File: src/rtl/mux_arb_pkg.sv
// mux_arb_pkg: shared state encodings and defaults for mux_2to1_arbiter
package mux_arb_pkg;
    localparam logic [1:0] ST_IDLE   = 2'd0;
    localparam logic [1:0] ST_GRANT0 = 2'd1;
    localparam logic [1:0] ST_GRANT1 = 2'd2;
    localparam int MAX_HOLD_DEF = 4;
    typedef enum logic [1:0] {
        IDLE   = ST_IDLE,
        GRANT0 = ST_GRANT0,
        GRANT1 = ST_GRANT1
    } arb_state_t;
endpackage

File: src/rtl/mux_2to1_arbiter_if.sv
// mux_2to1_arbiter_if: request/data/handshake bundle between two producers, the arbiter and one sink
// master: producer/sink side (drives req, data, last, ready); slave: arbiter side (drives gnt, sel, y, valid)
interface mux_2to1_arbiter_if #(parameter int DATA_W = 8);
    logic              req0_in, req1_in, last0_in, last1_in, ready_in;
    logic [DATA_W-1:0] a_in, b_in, y_out;
    logic              gnt0_out, gnt1_out, sel_out, valid_out;
    modport master (
        output req0_in, req1_in, last0_in, last1_in, ready_in, a_in, b_in,
        input  gnt0_out, gnt1_out, sel_out, valid_out, y_out
    );
    modport slave (
        input  req0_in, req1_in, last0_in, last1_in, ready_in, a_in, b_in,
        output gnt0_out, gnt1_out, sel_out, valid_out, y_out
    );
endinterface

File: src/rtl/mux_2to1_bus.sv
// mux_2to1_bus: combinational DATA_W-wide 2:1 mux; sel_i=0 -> a_i, sel_i=1 -> b_i
module mux_2to1_bus #(parameter int DATA_W = 8) (
    input  logic              sel_i,
    input  logic [DATA_W-1:0] a_i,
    input  logic [DATA_W-1:0] b_i,
    output logic [DATA_W-1:0] y_o
);
    assign y_o = sel_i ? b_i : a_i;
endmodule

File: src/rtl/mux_2to1_arbiter.sv
// mux_2to1_arbiter: round-robin burst arbiter owning the select of a 2:1 data mux
// Ports: clk_in, rst_in (sync, active-high), bus (mux_2to1_arbiter_if.slave: req/last/data in, gnt/sel/y/valid out)
// Option: MUX_ARB_TIMEOUT_EN limits a grant to MAX_HOLD beats while the other side waits
module mux_2to1_arbiter
    import mux_arb_pkg::*;
#(
    parameter int DATA_W   = 8,
    parameter int MAX_HOLD = MAX_HOLD_DEF
) (
    input  logic               clk_in,
    input  logic               rst_in,
    mux_2to1_arbiter_if.slave  bus
);
    arb_state_t state_q, state_d;
    logic sel_q, sel_d, last_srv_q, last_srv_d;
    logic gnt0, gnt1, xfer, rel, to_hit;

    if (MAX_HOLD < 1) begin : g_bad_max_hold
        $error("MAX_HOLD must be at least 1");
    end

    assign gnt0          = state_q == GRANT0;
    assign gnt1          = state_q == GRANT1;
    assign bus.gnt0_out  = gnt0;
    assign bus.gnt1_out  = gnt1;
    assign bus.sel_out   = sel_q;
    assign bus.valid_out = (gnt0 & bus.req0_in) | (gnt1 & bus.req1_in);
    assign xfer          = bus.valid_out & bus.ready_in;

`ifdef MUX_ARB_TIMEOUT_EN
    localparam int CNT_W = $clog2(MAX_HOLD + 1);
    logic [CNT_W-1:0] cnt_q, cnt_d;
    logic             other_req;
    assign other_req = gnt0 ? bus.req1_in : bus.req0_in;
    // >= rather than == so a waiter that shows up after saturation still gets in on the next beat
    assign to_hit    = xfer & other_req & (cnt_q >= CNT_W'(MAX_HOLD - 1));
    assign cnt_d     = (state_q == IDLE || rel) ? '0
                     : (xfer && cnt_q != CNT_W'(MAX_HOLD)) ? cnt_q + CNT_W'(1) : cnt_q;
    always_ff @(posedge clk_in) begin
        if (rst_in) cnt_q <= '0;
        else        cnt_q <= cnt_d;
    end
`else
    assign to_hit = 1'b0;
`endif

    assign rel = (gnt0 & ((xfer & bus.last0_in) | ~bus.req0_in))
               | (gnt1 & ((xfer & bus.last1_in) | ~bus.req1_in))
               | to_hit;

    always_comb begin
        state_d    = state_q;
        last_srv_d = last_srv_q;
        if (state_q == IDLE) begin
            state_d = (bus.req0_in & (~bus.req1_in | last_srv_q)) ? GRANT0
                    : bus.req1_in ? GRANT1 : IDLE;
        end else if (rel) begin
            last_srv_d = gnt1;
            // the waiting side goes first, then a re-grant of the same side
            state_d = gnt0 ? (bus.req1_in ? GRANT1 : bus.req0_in ? GRANT0 : IDLE)
                           : (bus.req0_in ? GRANT0 : bus.req1_in ? GRANT1 : IDLE);
        end
        sel_d = (state_d == GRANT0) ? 1'b0 : (state_d == GRANT1) ? 1'b1 : sel_q;
    end

    always_ff @(posedge clk_in) begin
        if (rst_in) begin
            state_q    <= IDLE;
            sel_q      <= 1'b0;
            last_srv_q <= 1'b1;
        end else begin
            state_q    <= state_d;
            sel_q      <= sel_d;
            last_srv_q <= last_srv_d;
        end
    end

    mux_2to1_bus #(.DATA_W(DATA_W)) u_bus (
        .sel_i (sel_q),
        .a_i   (bus.a_in),
        .b_i   (bus.b_in),
        .y_o   (bus.y_out)
    );
endmodule
File: src/flat_wrapper.sv
// flat-port wrapper written by rule: the top's interface ports become plain ports
module mux_2to1_arbiter_flat import mux_arb_pkg::*;
#(
    parameter int DATA_W   = 8,
    parameter int MAX_HOLD = MAX_HOLD_DEF
)
  (clk_in, rst_in, bus_req0_in, bus_req1_in, bus_last0_in, bus_last1_in, bus_ready_in, bus_a_in, bus_b_in, bus_gnt0_out, bus_gnt1_out, bus_sel_out, bus_valid_out, bus_y_out);
  mux_2to1_arbiter_if #(.DATA_W(DATA_W)) bus_i ();
  input  logic clk_in;
  input  logic rst_in;
  input wire logic [$bits(bus_i.req0_in)-1:0] bus_req0_in;
  input wire logic [$bits(bus_i.req1_in)-1:0] bus_req1_in;
  input wire logic [$bits(bus_i.last0_in)-1:0] bus_last0_in;
  input wire logic [$bits(bus_i.last1_in)-1:0] bus_last1_in;
  input wire logic [$bits(bus_i.ready_in)-1:0] bus_ready_in;
  input wire logic [$bits(bus_i.a_in)-1:0] bus_a_in;
  input wire logic [$bits(bus_i.b_in)-1:0] bus_b_in;
  output wire logic [$bits(bus_i.gnt0_out)-1:0] bus_gnt0_out;
  output wire logic [$bits(bus_i.gnt1_out)-1:0] bus_gnt1_out;
  output wire logic [$bits(bus_i.sel_out)-1:0] bus_sel_out;
  output wire logic [$bits(bus_i.valid_out)-1:0] bus_valid_out;
  output wire logic [$bits(bus_i.y_out)-1:0] bus_y_out;
  assign bus_i.req0_in = bus_req0_in;
  assign bus_i.req1_in = bus_req1_in;
  assign bus_i.last0_in = bus_last0_in;
  assign bus_i.last1_in = bus_last1_in;
  assign bus_i.ready_in = bus_ready_in;
  assign bus_i.a_in = bus_a_in;
  assign bus_i.b_in = bus_b_in;
  assign bus_gnt0_out = bus_i.gnt0_out;
  assign bus_gnt1_out = bus_i.gnt1_out;
  assign bus_sel_out = bus_i.sel_out;
  assign bus_valid_out = bus_i.valid_out;
  assign bus_y_out = bus_i.y_out;
  mux_2to1_arbiter #(.DATA_W(DATA_W), .MAX_HOLD(MAX_HOLD)) u_core (.clk_in(clk_in), .rst_in(rst_in), .bus(bus_i));
endmodule
File: config.mk
export PLATFORM = asap7
export DESIGN_NAME = mux_2to1_arbiter_flat
export DESIGN_NICKNAME = d
export VERILOG_FILES = /design/src/rtl/mux_arb_pkg.sv /design/src/rtl/mux_2to1_arbiter_if.sv /design/src/rtl/mux_2to1_bus.sv /design/src/rtl/mux_2to1_arbiter.sv /design/src/flat_wrapper.sv
export SDC_FILE = /design/constraint.sdc
export NUM_CORES = 1
export LEC_CHECK = 0
export ABC_AREA = 1
export BUFFER_PORTS_ARGS = -buffer_cell BUFx2_ASAP7_75t_R
export CORE_MARGIN = 0.75
export CORE_UTILIZATION = 25
export CORNER = TC
export DETAILED_ROUTE_END_ITERATION = 8
export MAX_ROUTING_LAYER = M5
export PLACE_DENSITY_LB_ADDON = 0.3
export SETUP_SLACK_MARGIN = 30.0
export SLEW_MARGIN = 10
export SYNTH_ARGS = -nofsm -noshare
export SYNTH_HDL_FRONTEND = slang
export SYNTH_SLANG_ARGS = --single-unit
File: constraint.sdc
# times in ps, capacitances in fF
create_clock -name clk_in -period 245 [get_ports clk_in]
set_input_delay 0 -clock clk_in [delete_from_list [all_inputs] [get_ports clk_in]]
set_output_delay 0 -clock clk_in [all_outputs]
set_load 2 [all_outputs]
File: asap7_excerpts/config.mk
# From asap7/config.mk (excerpt)
# A value set with ?= is a default, which the design's own settings replace.
export DONT_USE_CELLS          = *x1p*_ASAP7* *xp*_ASAP7*
export DONT_USE_CELLS          += SDF* ICG*
export IO_PLACER_H             ?= M4
export IO_PLACER_V             ?= M5
export MIN_ROUTING_LAYER       ?= M2
export MIN_CLK_ROUTING_LAYER   ?= M4
export MAX_ROUTING_LAYER       ?= M7
File: asap7_excerpts/tech.lef
# From asap7/lef/asap7_tech_1x_201209.lef (excerpt)
LAYER M2
  TYPE ROUTING ;
  DIRECTION HORIZONTAL ;
  WIDTH 0.018 ;
  PITCH 0.045 0.036 ;
END M2
LAYER M3
  TYPE ROUTING ;
  DIRECTION VERTICAL ;
  PITCH 0.036 ;
  WIDTH 0.018 ;
END M3
LAYER M4
  TYPE ROUTING ;
  DIRECTION HORIZONTAL ;
  PITCH 0.048 ;
  WIDTH 0.024 ;
END M4
LAYER M5
  TYPE ROUTING ;
  DIRECTION VERTICAL ;
  PITCH 0.048 ;
  WIDTH 0.024 ;
END M5
LAYER M6
  TYPE ROUTING ;
  DIRECTION HORIZONTAL ;
  PITCH 0.064 ;
  WIDTH 0.032 ;
END M6
LAYER M7
  TYPE ROUTING ;
  DIRECTION VERTICAL ;
  PITCH 0.064 ;
  WIDTH 0.032 ;
  TYPE ROUTING ;
  DIRECTION VERTICAL ;
END M7
# From asap7/lef/asap7sc7p5t_28_R_1x_220121a.lef (excerpt)
SITE asap7sc7p5t
  CLASS CORE ;
  SIZE 0.054 BY 0.270 ;
END asap7sc7p5t
File: asap7_excerpts/setRC.tcl
# From asap7/setRC.tcl (excerpt)
# kohm/um and fF/um, for estimates until the routed wires are extracted.
set_layer_rc -layer M2 -resistance 4.62311E-02 -capacitance 1.84542E-01
set_layer_rc -layer M3 -resistance 3.63251E-02 -capacitance 1.53955E-01
set_layer_rc -layer M4 -resistance 2.03083E-02 -capacitance 1.89434E-01
set_layer_rc -layer M5 -resistance 1.93005E-02 -capacitance 1.71593E-01
set_layer_rc -layer M6 -resistance 1.18619E-02 -capacitance 1.76146E-01
set_layer_rc -layer M7 -resistance 1.25311E-02 -capacitance 1.47030E-01
set_wire_rc -signal -resistance 3.23151E-02 -capacitance 1.73323E-01
set_wire_rc -clock -resistance 5.13971E-02 -capacitance 1.44549E-01
File: asap7_excerpts/cells.lib
/* Excerpt of the cell library that the flow read, with its values unchanged. Cells: for some kinds
   of gate, the type with the most total area after synthesis (run 1). It also covers part of the
   worst setup path after layout (run 1). Some of that path's arcs have their delay table, in full.
   All files have the units and conditions of the first. Everything else is left out. */
/* asap7/lib/NLDM/asap7sc7p5t_AO_RVT_TT_nldm_211120.lib.gz */
library (asap7sc7p5t_AO_RVT_TT_nldm_211120) {
  delay_model : table_lookup;
  capacitive_load_unit (1,ff);
  leakage_power_unit : "1pW";
  time_unit : "1ps";
  voltage_unit : "1V";
  nom_temperature : 25;
  nom_voltage : 0.7;
  operating_conditions (PVT_0P7V_25C) {
    process : 1;
    temperature : 25;
    voltage : 0.7;
  }
  cell (AO21x1_ASAP7_75t_R) {
    area : 0.08748;
    leakage_power () {
      value : 121.333;
    }
    pin (Y) {
      direction : output;
      function : "(A1 * A2) + (B)";
    }
    pin (A1) {
      direction : input;
      capacitance : 0.556025;
    }
    pin (A2) {
      direction : input;
      capacitance : 0.57002;
    }
    pin (B) {
      direction : input;
      capacitance : 0.570737;
    }
  }
}
/* asap7/lib/NLDM/asap7sc7p5t_INVBUF_RVT_TT_nldm_220122.lib.gz */
library (asap7sc7p5t_INVBUF_RVT_TT_nldm_211120) {
  lu_table_template (delay_template_7x7_x1) {
    variable_1 : input_net_transition;
    variable_2 : total_output_net_capacitance;
  }
  cell (BUFx3_ASAP7_75t_R) {
    area : 0.08748;
    pin (Y) {
      direction : output;
      function : "A";
      timing () {
        related_pin : "A";
        timing_sense : positive_unate;
        timing_type : combinational;
        cell_fall (delay_template_7x7_x1) {
          index_1 ("5, 10, 20, 40, 80, 160, 320");
          index_2 ("1.44, 2.88, 5.76, 11.52, 23.04, 46.08, 92.16");
          values ( \
            "16.6395, 18.8667, 22.6254, 29.2754, 41.9648, 67.0208, 116.975", \
            "18.3329, 20.5664, 24.3236, 30.9962, 43.6936, 68.7655, 118.733", \
            "22.0225, 24.2364, 27.9728, 34.4761, 47.1618, 72.2073, 122.171", \
            "28.2286, 30.5576, 34.4179, 41.1153, 53.6814, 78.6843, 128.637", \
            "36.802, 39.3076, 43.3931, 50.3196, 63.009, 88.0221, 137.98", \
            "48.5232, 51.374, 55.7983, 62.9923, 75.8811, 100.929, 150.946", \
            "64.3952, 67.6884, 72.6856, 80.5673, 93.6845, 118.575, 168.232" \
          );
        }
      }
    }
    pin (A) {
      direction : input;
      capacitance : 0.62959;
    }
  }
  cell (INVx4_ASAP7_75t_R) {
    area : 0.08748;
    pin (Y) {
      direction : output;
      function : "!A";
      timing () {
        related_pin : "A";
        timing_sense : negative_unate;
        timing_type : combinational;
        cell_fall (delay_template_7x7_x1) {
          index_1 ("5, 10, 20, 40, 80, 160, 320");
          index_2 ("2.88, 5.76, 11.52, 23.04, 46.08, 92.16, 184.32");
          values ( \
            "5.77387, 8.1719, 12.8876, 22.3056, 41.0858, 78.6737, 153.832", \
            "7.3937, 9.92727, 14.6436, 24.0479, 42.7903, 80.4096, 155.504", \
            "9.68742, 13.0611, 18.2537, 27.7135, 46.4989, 84.037, 159.265", \
            "12.6876, 17.405, 24.3913, 34.9901, 53.5655, 91.2315, 166.59", \
            "16.5167, 23.0462, 32.7445, 46.9008, 68.0923, 105.41, 180.271", \
            "21.3209, 30.2569, 43.6063, 62.9161, 92.1205, 134.655, 209.699", \
            "26.8802, 39.1896, 57.7266, 84.6504, 124.323, 182.389, 268.219" \
          );
        }
      }
    }
    pin (A) {
      direction : input;
      capacitance : 2.33645;
    }
  }
}
/* asap7/lib/NLDM/asap7sc7p5t_SEQ_RVT_TT_nldm_220123.lib */
library (asap7sc7p5t_SEQ_RVT_TT_nldm_220123) {
  cell (DFFHQNx1_ASAP7_75t_R) {
    area : 0.2916;
    leakage_power () {
      value : 229.737;
    }
    pin (QN) {
      direction : output;
      function : "IQN";
    }
    pin (CLK) {
      direction : input;
      capacitance : 0.474736;
    }
    pin (D) {
      direction : input;
      capacitance : 0.558822;
    }
    ff (IQN,IQNN) {
      clocked_on : "CLK";
      next_state : "!D";
    }
  }
}
/* asap7/lib/NLDM/asap7sc7p5t_SIMPLE_RVT_TT_nldm_211120.lib.gz */
library (asap7sc7p5t_SIMPLE_RVT_TT_nldm_211120) {
  cell (AND2x2_ASAP7_75t_R) {
    area : 0.08748;
    leakage_power () {
      value : 149.786;
    }
    pin (Y) {
      direction : output;
      function : "(A * B)";
    }
    pin (A) {
      direction : input;
      capacitance : 0.483326;
    }
    pin (B) {
      direction : input;
      capacitance : 0.526322;
    }
  }
}
# Cells and area after synthesis (run 1), for the excerpt's cell types
[synth_cell_usage]
columns = ["cell", "n", "total_area_um2"]
rows = [
  ["DFFHQNx1", 4, 1.166],
  ["AND2x2", 11, 0.962],
  ["AO21x1", 11, 0.962],
  ["INVx4", 1, 0.087],
  ["other types (13)", 32, 3.295],
  ["all cells", 59, 6.474],
]

# Slew, load and delay along the final worst setup path (run 1)
# With extracted wires. A load is pins plus wire; the timer also models wire resistance, so a delay can differ from the table's value at that load.
[layout_path_start]
path_kind = "register to register"
launch_clock_arrival_ps = 33.9
[layout_path_arcs]
columns = ["cell", "arc", "edge_in_out", "input_wire_delay_ps", "input_transition_ps", "load_fF", "arc_delay_ps"]
rows = [
  ["DFFHQNx2", "CLK to QN", "rise to rise", 0.0, 9.2, 5.81, 70.1],
  ["INVx4", "A to Y", "rise to fall", 0.3, 42.2, 2.61, 12.4],
  ["NAND3x1", "A to Y", "fall to rise", 0.3, 13.7, 2.01, 18.1],
  ["AOI21x1", "A2 to Y", "rise to fall", 0.2, 31.7, 2.08, 17.4],
  ["AOI21x1", "A2 to Y", "fall to rise", 0.2, 21.4, 3.16, 24.2],
  ["NOR2x2", "B to Y", "rise to fall", 0.2, 35.2, 3.89, 20.7],
  ["NOR2x2", "B to Y", "fall to rise", 0.3, 22.7, 1.19, 12.2],
  ["AOI21x1", "B to Y", "rise to fall", 0.1, 13.8, 2.80, 14.9],
  ["BUFx3", "A to Y", "fall to fall", 0.2, 25.6, 1.06, 23.2],
  ["NOR2x1", "A to Y", "fall to rise", 0.1, 7.6, 0.60, 9.8],
]
[layout_capture]
arrival_time_ps = 258.8
required_ps = 267.5
setup_slack_ps = 8.8

==> results.ini, run 1 <==
[worst_setup_path]
cpMaxStageDelayCell = DFFHQNx2
crit_type = flop to flop
reg2reg_to = u_core.state_q[0]$_SDFF_PP0_
cp.buffers_inverters = 2
r2r-start = u_core.state_q[1]$_SDFF_PP0_
critPathLaunchType = flop
worstSetupEndpoint = u_core.state_q[0]$_SDFF_PP0_
worstPathMaxFanout = 3
worstSetupStartpoint = u_core.state_q[1]$_SDFF_PP0_
end_kind = flop
reg2regPathDepth = 9
cp_cell_sequence = INVx4 -> NAND3x1 -> AOI21x1 -> AOI21x1 -> NOR2x2 -> NOR2x2 -> AOI21x1 -> BUFx3 -> NOR2x1
crit_top_cell = AOI21x1
r2r_slack_ps = 9
cp.depth = 9
arrival_ps = 259
crit_family = flip-flops
cp_slowest_stage_delay_ps = 70
crit_required_ps = 268

[die]
die_area_um2 = 43.40
die_w_um = 6.588
core_area_um2 = 24.67
fp.dieH_um = 6.588
ios = 35
rows = 18
start_util_pct = 26.24

[sta]
slew_viol_final = 0
finalCritPeriodShare_pct = 96.42
hold_viol = 0
setup_violations = 0
fin_crit_ps = 236.2
finClkSkew_ps = 2.589
max_freq_mhz = 4233
fin_tns_setup_ps = 0
worst_hold_slack_ps = 8.890
worst_pin_slew_ps = 63.59
slew_headroom_pct = 80.13
rsz0062_at_grt = true

[cells_and_area]
n_antenna_cell = 0
fillers = 143
instances_no_fill = 144
final_util_pct = 46.28
synthToLayoutAreaGrowth_pct = 76.34
final_nets = 132
drive_above_1_share_pct = 68.52

[synth]
synthDistinctLibCells = 17
syn_nets = 82
netlist_instances = 59
syn_avg_cell_area_um2 = 0.1097
yosysWarningCount = 1
ys_seq_area_share_pct = 18.02
ys_ff_latch = 4
synthesis.area_um2 = 6.474

[clock_network]
clock-sinks = 4
clk_latency_ps = 35
htree_levels = 1
clk_path_buf_depth = 2
cts_root_buffer = BUFx2
cts.clk_slew.worst_paths_ps = 9
cts_tree = built
cts_inserted_buffers = 3

[drt]
vias_per_cell = 4.764
vias = 686
drtIter0Drc = 11
first_pass_iters = 2
wire_per_inst_um = 1.021
wirelength_um = 147
drc = 0
ant_nets = 0

[global_routing]
grt_max_degree = 12
grt_pass1_vias = 746
m4_usage_pct = 2.994
use_m3_pct = 9.119
busiest_layer = M3
m2_usage_pct = 7.569
grtUsageTotal_pct = 6.149
overflow = 0
grt_pass1_wl_um = 259

[placement]
dp_hpwl_um = 135.6
gp_congestion = 0.4822
portBuffers = 34
place_inst = 135

[min_path]
min_path_type = input pin to flop

[power_and_ir_drop]
p_leak_nw = 9.682
power_density_nw_per_um2 = 10870
ir_drop_mv = 2.950

[outcome]
status = finished clean

[run]
max-cap-violations = 0

-- per-stage QoR --
| stage | total power [mW] | setup slack [ps] | cell area, µm² |
|---|---|---|---|
| finish | 0.1241 | 8.782 | 11.42 |
| global route | 0.1302 | -0.8486 | 11.42 |
| CTS | 0.1233 | 7.598 | 11.31 |
| detailed placement | 0.09589 | -3.936 | 10.69 |
| global placement | 0.09540 | -0.7876 | 10.69 |
| floorplan | 0.07126 | 1.018 | 6.503 |
-- cell usage after synthesis --
library cell | number | area [µm²]
AND2x2 | 11 | 0.9623
AO21x1 | 11 | 0.9623
AOI21x1 | 5 | 0.5832
BUFx2 | 1 | 0.07290
DFFHQNx1 | 4 | 1.166
INVx1 | 5 | 0.2187
INVx2 | 3 | 0.1750
INVx4 | 1 | 0.08748
NAND2x1 | 1 | 0.08748
NAND3x1 | 1 | 0.1604
NAND3x2 | 1 | 0.2916
NOR2x1 | 5 | 0.4374
NOR2x2 | 4 | 0.5832
OA21x2 | 1 | 0.1021
OAI21x1 | 3 | 0.3499
OAI22x1 | 1 | 0.1458
OR3x1 | 1 | 0.08748
-- worst min-delay path by stage --
| stage | slack [ps] | from | cells after the start | to |
|---|---|---|---|---|
| after floorplan | -7 | rst_in | 1 | u_core.state_q[0]$_SDFF_PP0_ |
| after global placement | 12 | rst_in | 2 | u_core.state_q[0]$_SDFF_PP0_ |
| after detailed placement | 12 | rst_in | 2 | u_core.state_q[0]$_SDFF_PP0_ |
| after CTS | 8 | rst_in | 4 | u_core.state_q[0]$_SDFF_PP0_ |
| after global routing | 11 | rst_in | 4 | u_core.state_q[0]$_SDFF_PP0_ |
| final | 9 | rst_in | 4 | u_core.state_q[0]$_SDFF_PP0_ |
-- flip-flops by register name (all words and copies together), names as in the netlist --
| name | flops |
|---|---|
| u_core.last_srv_q | 1 |
| u_core.bus.sel_out | 1 |
| u_core.state_q | 2 |
-- power breakdown --
part / switching, mW / internal (mW) / total (mW)
combinational: 0.0332 / 0.0378 / 0.0711
sequential: 0.00444 / 0.0238 / 0.0282
clock: 0.00860 / 0.0163 / 0.0249
-- area by class of cell --
cell class                      count  area, µm²  area share (%)
Clock buffer                        4     0.2916           2.554
Multi-Input combinational cell     45      4.753           41.63
Inverter                            9     0.5103           4.470
Tap cell                           36      1.050           9.195
Timing Repair Buffer               46      3.616           31.67
Sequential cell                     4      1.196           10.47
-- cells in the final DEF, fill, tap and decap left out --
master,instances
BUFx2,40
AO21x1,11
INVx1,4
OAI22x1,1
DFFHQNx1,2
OR3x1,1
NOR2x2,4
BUFx3,8
BUFx6f,2
OA21x2,1
NAND3x2,1
DFFHQNx2,2
AOI21x1,5
AND2x2,11
INVx4,1
NOR2x1,5
NAND2x1,1
INVx2,3
INVx3,1
NAND3x1,1
OAI21x1,3
-- timing repair --
action	4_1_cts	5_1_grt
setup endpoints to repair	12	4
gates resized for setup	1	1
pin swaps	2	1
setup buffers	2	1
hold endpoints to repair	4	0
cloned	0	0
hold buffers	2	0
-- kinds of logic after synthesis --
| group | count (synthesis) | synth area share (%) |
|---|---|---|
| flops | 4 | 18.02 |
| simple gates | 24 | 40.32 |
| buf+inv | 10 | 8.559 |
| compound gates | 21 | 33.11 |
-- worst register-to-register path: cells and delay by family (launching register included) --
kind | cells | stage delay [ps]
flops | 1 | 70
simple gates | 4 | 62
compound gates | 3 | 57
buf+inv | 2 | 36
-- layer usage --
metal | vias to the layer above | wire, µm
M1 | 288 | -
M2 | 318 | 42
M3 | 44 | 68
M4 | 36 | 12
M5 | 0 | 23
M6 | 0 | 0
M7 | - | 0
(Power assumes the default switching activity.)
==> run 2: changes to the inputs <==
--- a/config.mk
+++ b/config.mk
@@ -8,7 +8,7 @@
 export ABC_AREA = 1
 export BUFFER_PORTS_ARGS = -buffer_cell BUFx2_ASAP7_75t_R
 export CORE_MARGIN = 0.75
-export CORE_UTILIZATION = 25
+export CORE_UTILIZATION = 37
 export CORNER = TC
 export DETAILED_ROUTE_END_ITERATION = 8
 export MAX_ROUTING_LAYER = M5
==> results.ini, run 2 (synthesis gave the netlist of run 1 again) <==
[clock_network]
cts.clk_slew.worst_paths_ps = 10
clock-sinks = 4
clk_latency_ps = 35
cts_root_buffer = BUFx2
htree_levels = 1
cts_tree = built
clk_path_buf_depth = 2
cts_inserted_buffers = 3

[sta]
slew_viol_final = 0
setup_violations = 0
worst_pin_slew_ps = 63.88
rsz0062_at_grt = true
finClkSkew_ps = 2.464
max_freq_mhz = 4202
slew_headroom_pct = 80.04
finalCritPeriodShare_pct = 97.14
hold_viol = 0
fin_crit_ps = 238.0

[drt]
vias = 673
wire_per_inst_um = 1.022
wl_m2_um = 42
drc = 0
wl_m4_um = 17
drtIter0Drc = 1
ant_nets = 0
wl_m3_um = 64
wirelength_um = 140
vias_per_cell = 4.912
first_pass_iters = 2

[cells_and_area]
synthToLayoutAreaGrowth_pct = 72.06
final_nets = 131
instances_no_fill = 137
final_common_cell = BUFx2
final_cell_mix = 40 x BUFx2, 11 x AND2x2, 11 x AO21x1
drive_above_1_share_pct = 68.22
fillers = 110
top_register = u_core.state_q
n_antenna_cell = 0
largest_register_ffs = 2

[power_and_ir_drop]
ir_drop_mv = 3.422
power_density_nw_per_um2 = 10950
total_power_uw = 121.9
p_leak_nw = 9.550

[worst_setup_path]
r2r_slack_ps = 7
end_kind = flop
arrival_ps = 261
r2r-start = u_core.state_q[1]$_SDFF_PP0_
crit_type = flop to flop
crit_required_ps = 268
worstPathMaxFanout = 3
worstSetupStartpoint = u_core.state_q[1]$_SDFF_PP0_
critPathLaunchType = flop

[run]
max-cap-violations = 0

[min_path]
min_from = rst_in
min_path_type = input pin to flop

[global_routing]
grtUsageTotal_pct = 7.538
overflow = 0
grt_max_degree = 12
grt_pass1_wl_um = 231
grt_pass1_vias = 638

[placement]
portBuffers = 34
dp_hpwl_um = 127.1
place_inst = 130
gp_congestion = 0.5063

[die]
start_util_pct = 38.44
core_area_um2 = 16.84
rows = 15
ios = 35
die_w_um = 5.682
die_area_um2 = 32.29
fp.dieH_um = 5.682

[outcome]
status = finished clean

run 2: changes by cell type in the layout (fill, tap and decap cells not counted):
cell / delta
BUFx3: -1
INVx2: +1
INVx3: -1
run 2: final cells by class:
type | count | area (µm²) | share of cell area, %
clock buffers | 4 | 0.2916 | 2.618
inverters | 9 | 0.4957 | 4.450
multi-input cells | 45 | 4.753 | 42.67
flip-flops and latches | 4 | 1.196 | 10.73
well taps | 30 | 0.8748 | 7.853
repair buffers | 45 | 3.528 | 31.68
run 2: path summary, 6_finish.rpt:
| path | to | cells past startpoint |
|---|---|---|
| hold reg to reg | u_core.last_srv_q$_SDFFE_PP1P_ | 2 |
| setup reg to reg | u_core.bus.sel_out$_SDFFE_PP0P_ | 9 |
| hold / removal | u_core.state_q[0]$_SDFF_PP0_ | 4 |
| setup / recovery | u_core.bus.sel_out$_SDFFE_PP0P_ | 9 |
run 2: what timing repair did:
item | 4_1_cts | 5_1_grt
setup buffers | 1 | 0
hold buffers | 2 | 0
gates resized for setup | 1 | 0
endpoints found under the hold margin | 4 | 0
pin swaps | 0 | 0
endpoints found under the setup margin | 12 | 4
run 2: routing by layer:
metal  global-route usage [%]  share of wire (%)
M2                      11.45                 30
M3                      11.64                 46
M4                      3.343                 12
M5                      1.662                 11
M6                          -                  0
M7                          -                  0
run 2: per-stage QoR:
stage | setup TNS, ps | setup slack, ps | area [µm²] | utilization [%] | hold WS [ps]
after floorplan | 0 | 1.018 | 6.503 | - | -7.041
after global placement | 0 | 3.192 | 10.60 | 62.94 | 11.44
after detailed placement | -1.701 | -1.701 | 10.60 | 62.94 | 11.61
after CTS | 0 | 6.890 | 11.14 | 66.15 | 9.136
after global routing | -1.085 | -1.085 | 11.14 | 66.15 | 11.88
final | 0 | 7.004 | 11.14 | 66.15 | 9.901
run 2: report_power, final:
group | switching [mW] | total (mW) | internal [mW]
Sequential | 0.00401 | 0.0278 | 0.0238
Clock | 0.00838 | 0.0246 | 0.0163
Combinational | 0.0330 | 0.0695 | 0.0365
run 2: critical path: stages, from the launching register on:
cell and delay (ps):
DFFHQNx2 73, INVx4 14, NAND3x1 13, AOI21x1 20, AOI21x1 20, NOR2x2 20, NOR2x2 12, AOI21x1 22
OAI21x1 18, NOR2x2 12
==> run 3: changes to the inputs <==
--- a/config.mk
+++ b/config.mk
@@ -7,10 +7,10 @@
 export LEC_CHECK = 0
 export ABC_AREA = 1
 export BUFFER_PORTS_ARGS = -buffer_cell BUFx2_ASAP7_75t_R
-export CORE_MARGIN = 0.75
-export CORE_UTILIZATION = 37
+export CORE_AREA = 0.8 0.8 4.9 5.1
 export CORNER = TC
 export DETAILED_ROUTE_END_ITERATION = 8
+export DIE_AREA = 0 0 5.7 5.9
 export MAX_ROUTING_LAYER = M5
 export PLACE_DENSITY_LB_ADDON = 0.3
 export SETUP_SLACK_MARGIN = 30.0
==> constraint.sdc (replaced) <==
# times in ps, capacitances in fF
create_clock -name clk_in -period 265 [get_ports clk_in]
set_input_delay 0 -clock clk_in [delete_from_list [all_inputs] [get_ports clk_in]]
set_output_delay 0 -clock clk_in [all_outputs]
set_load 2 [all_outputs]
==> results.ini, run 3 (synthesis gave the netlist of run 1 again) <==
[power_and_ir_drop]
ir_drop_mv = 2.084
power_density_nw_per_um2 = 10220
p_leak_nw = 9.409

[drt]
vias = 667
wire_per_inst_um = 1.132
first_pass_iters = 2
drtIter0Drc = 7
ant_nets = 0
wirelength_um = 154
vias_per_cell = 4.904
drc = 0

[global_routing]
grtUsageTotal_pct = 7.997
overflow = 0
grt_max_degree = 12
grt_pass1_vias = 708
grt_pass1_wl_um = 265

[placement]
gp_congestion = 0.4919
portBuffers = 34
dp_hpwl_um = 129.3

[cells_and_area]
final_common_cell = BUFx2
top_register = u_core.state_q
final_cell_mix = 40 x BUFx2, 11 x AND2x2, 11 x AO21x1
final_util_pct = 68.00
final_nets = 130
synthToLayoutAreaGrowth_pct = 72.28
drive_above_1_share_pct = 66.98
largest_register_ffs = 2
fillers = 112
n_antenna_cell = 0

[sta]
slew_headroom_pct = 74.17
worst_pin_slew_ps = 82.66
slew_viol_final = 0
finClkSkew_ps = 2.165
rsz0062_at_grt = true
max_freq_mhz = 4157
hold_viol = 0
fin_crit_ps = 240.6
fin_tns_setup_ps = 0
setup_violations = 0
finalCritPeriodShare_pct = 90.78

[worst_setup_path]
arrival_ps = 271
critPathLaunchType = flop
end_kind = flop
crit_required_ps = 296
r2r_slack_ps = 24
worstPathMaxFanout = 3
reg2regPathDepth = 9
crit_type = flop to flop

[min_path]
min_path_type = input pin to flop
min_path_cells = 4

[outcome]
status = finished clean

[clock_network]
cts_inserted_buffers = 3
clk_path_buf_depth = 2
cts.clk_slew.worst_paths_ps = 13
htree_levels = 1
cts_tree = built
cts_root_buffer = BUFx2
clk_latency_ps = 36
clock-sinks = 4

[die]
ios = 35
fp.dieH_um = 5.900
die_w_um = 5.700
rows = 15
core_area_um2 = 16.40
start_util_pct = 39.47
die_area_um2 = 33.63

[run]
max-cap-violations = 0

[run 3: path summary, 6_finish.rpt]
check | from | to
setup / recovery | u_core.state_q[1]$_SDFF_PP0_ | u_core.bus.sel_out$_SDFFE_PP0P_
hold / removal | rst_in | u_core.state_q[0]$_SDFF_PP0_
setup reg to reg | u_core.state_q[1]$_SDFF_PP0_ | u_core.bus.sel_out$_SDFFE_PP0P_
hold reg to reg | u_core.last_srv_q$_SDFFE_PP1P_ | u_core.last_srv_q$_SDFFE_PP1P_
[run 3: what timing repair did]
| action | in CTS | in global routing |
|---|---|---|
| endpoints found under the setup margin | 2 | 3 |
| hold buffers | 2 | 0 |
| resized for setup | 0 | 1 |
| pin swaps | 1 | 8 |
| endpoints found under the hold margin | 4 | 0 |
| setup buffers | 4 | 3 |
[run 3: worst max-delay path, stage by stage (launching register included)]
cell and delay (ps):
DFFHQNx2 74, INVx4 17, BUFx6f 20, NOR2x2 10, INVx2 14, AO21x1 25, AND2x2 22, AOI21x1 16
OAI21x1 21, NOR2x2 15
[run 3: routing by layer]
metal | wire, µm | part of all wire (%) | vias to the layer above | track usage (%)
M1 | - | - | 283 | -
M2 | 46 | 30 | 310 | 9.817
M3 | 73 | 47 | 42 | 12.72
M4 | 11 | 7.1 | 32 | 2.340
M5 | 23 | 15 | 0 | 5.519
M6 | 0 | 0 | 0 | -
M7 | 0 | 0 | - | -
[run 3: layout make-up]
| type | instances | area [µm²] | share of cell area [%] |
|---|---|---|---|
| Clock buffer | 4 | 0.2916 | 2.614 |
| Inverter | 9 | 0.4811 | 4.314 |
| Multi-Input combinational cell | 45 | 4.884 | 43.79 |
| Sequential cell | 4 | 1.181 | 10.59 |
| Tap cell | 30 | 0.8748 | 7.843 |
| Timing Repair Buffer | 44 | 3.441 | 30.85 |
[run 3: through the flow]
step,setup slack (ps),total power [mW],area (µm²),instances,hold WS (ps)
2_1_floorplan,20.07,0.06564,6.488,59,-2.590
3_3_place_gp,14.67,0.08247,9.856,123,18.92
3_5_place_dp,10.30,0.08309,9.856,123,18.59
4_1_cts,23.75,0.1112,10.70,133,9.786
5_1_grt,15.51,0.1185,11.15,136,11.45
6_report,24.44,0.1140,11.15,136,9.222
[run 3: report_power, final]
part           switching (mW)  internal [mW]
sequential            0.00358         0.0218
combinational          0.0314         0.0332
clock                 0.00899         0.0151
total                  0.0440         0.0700
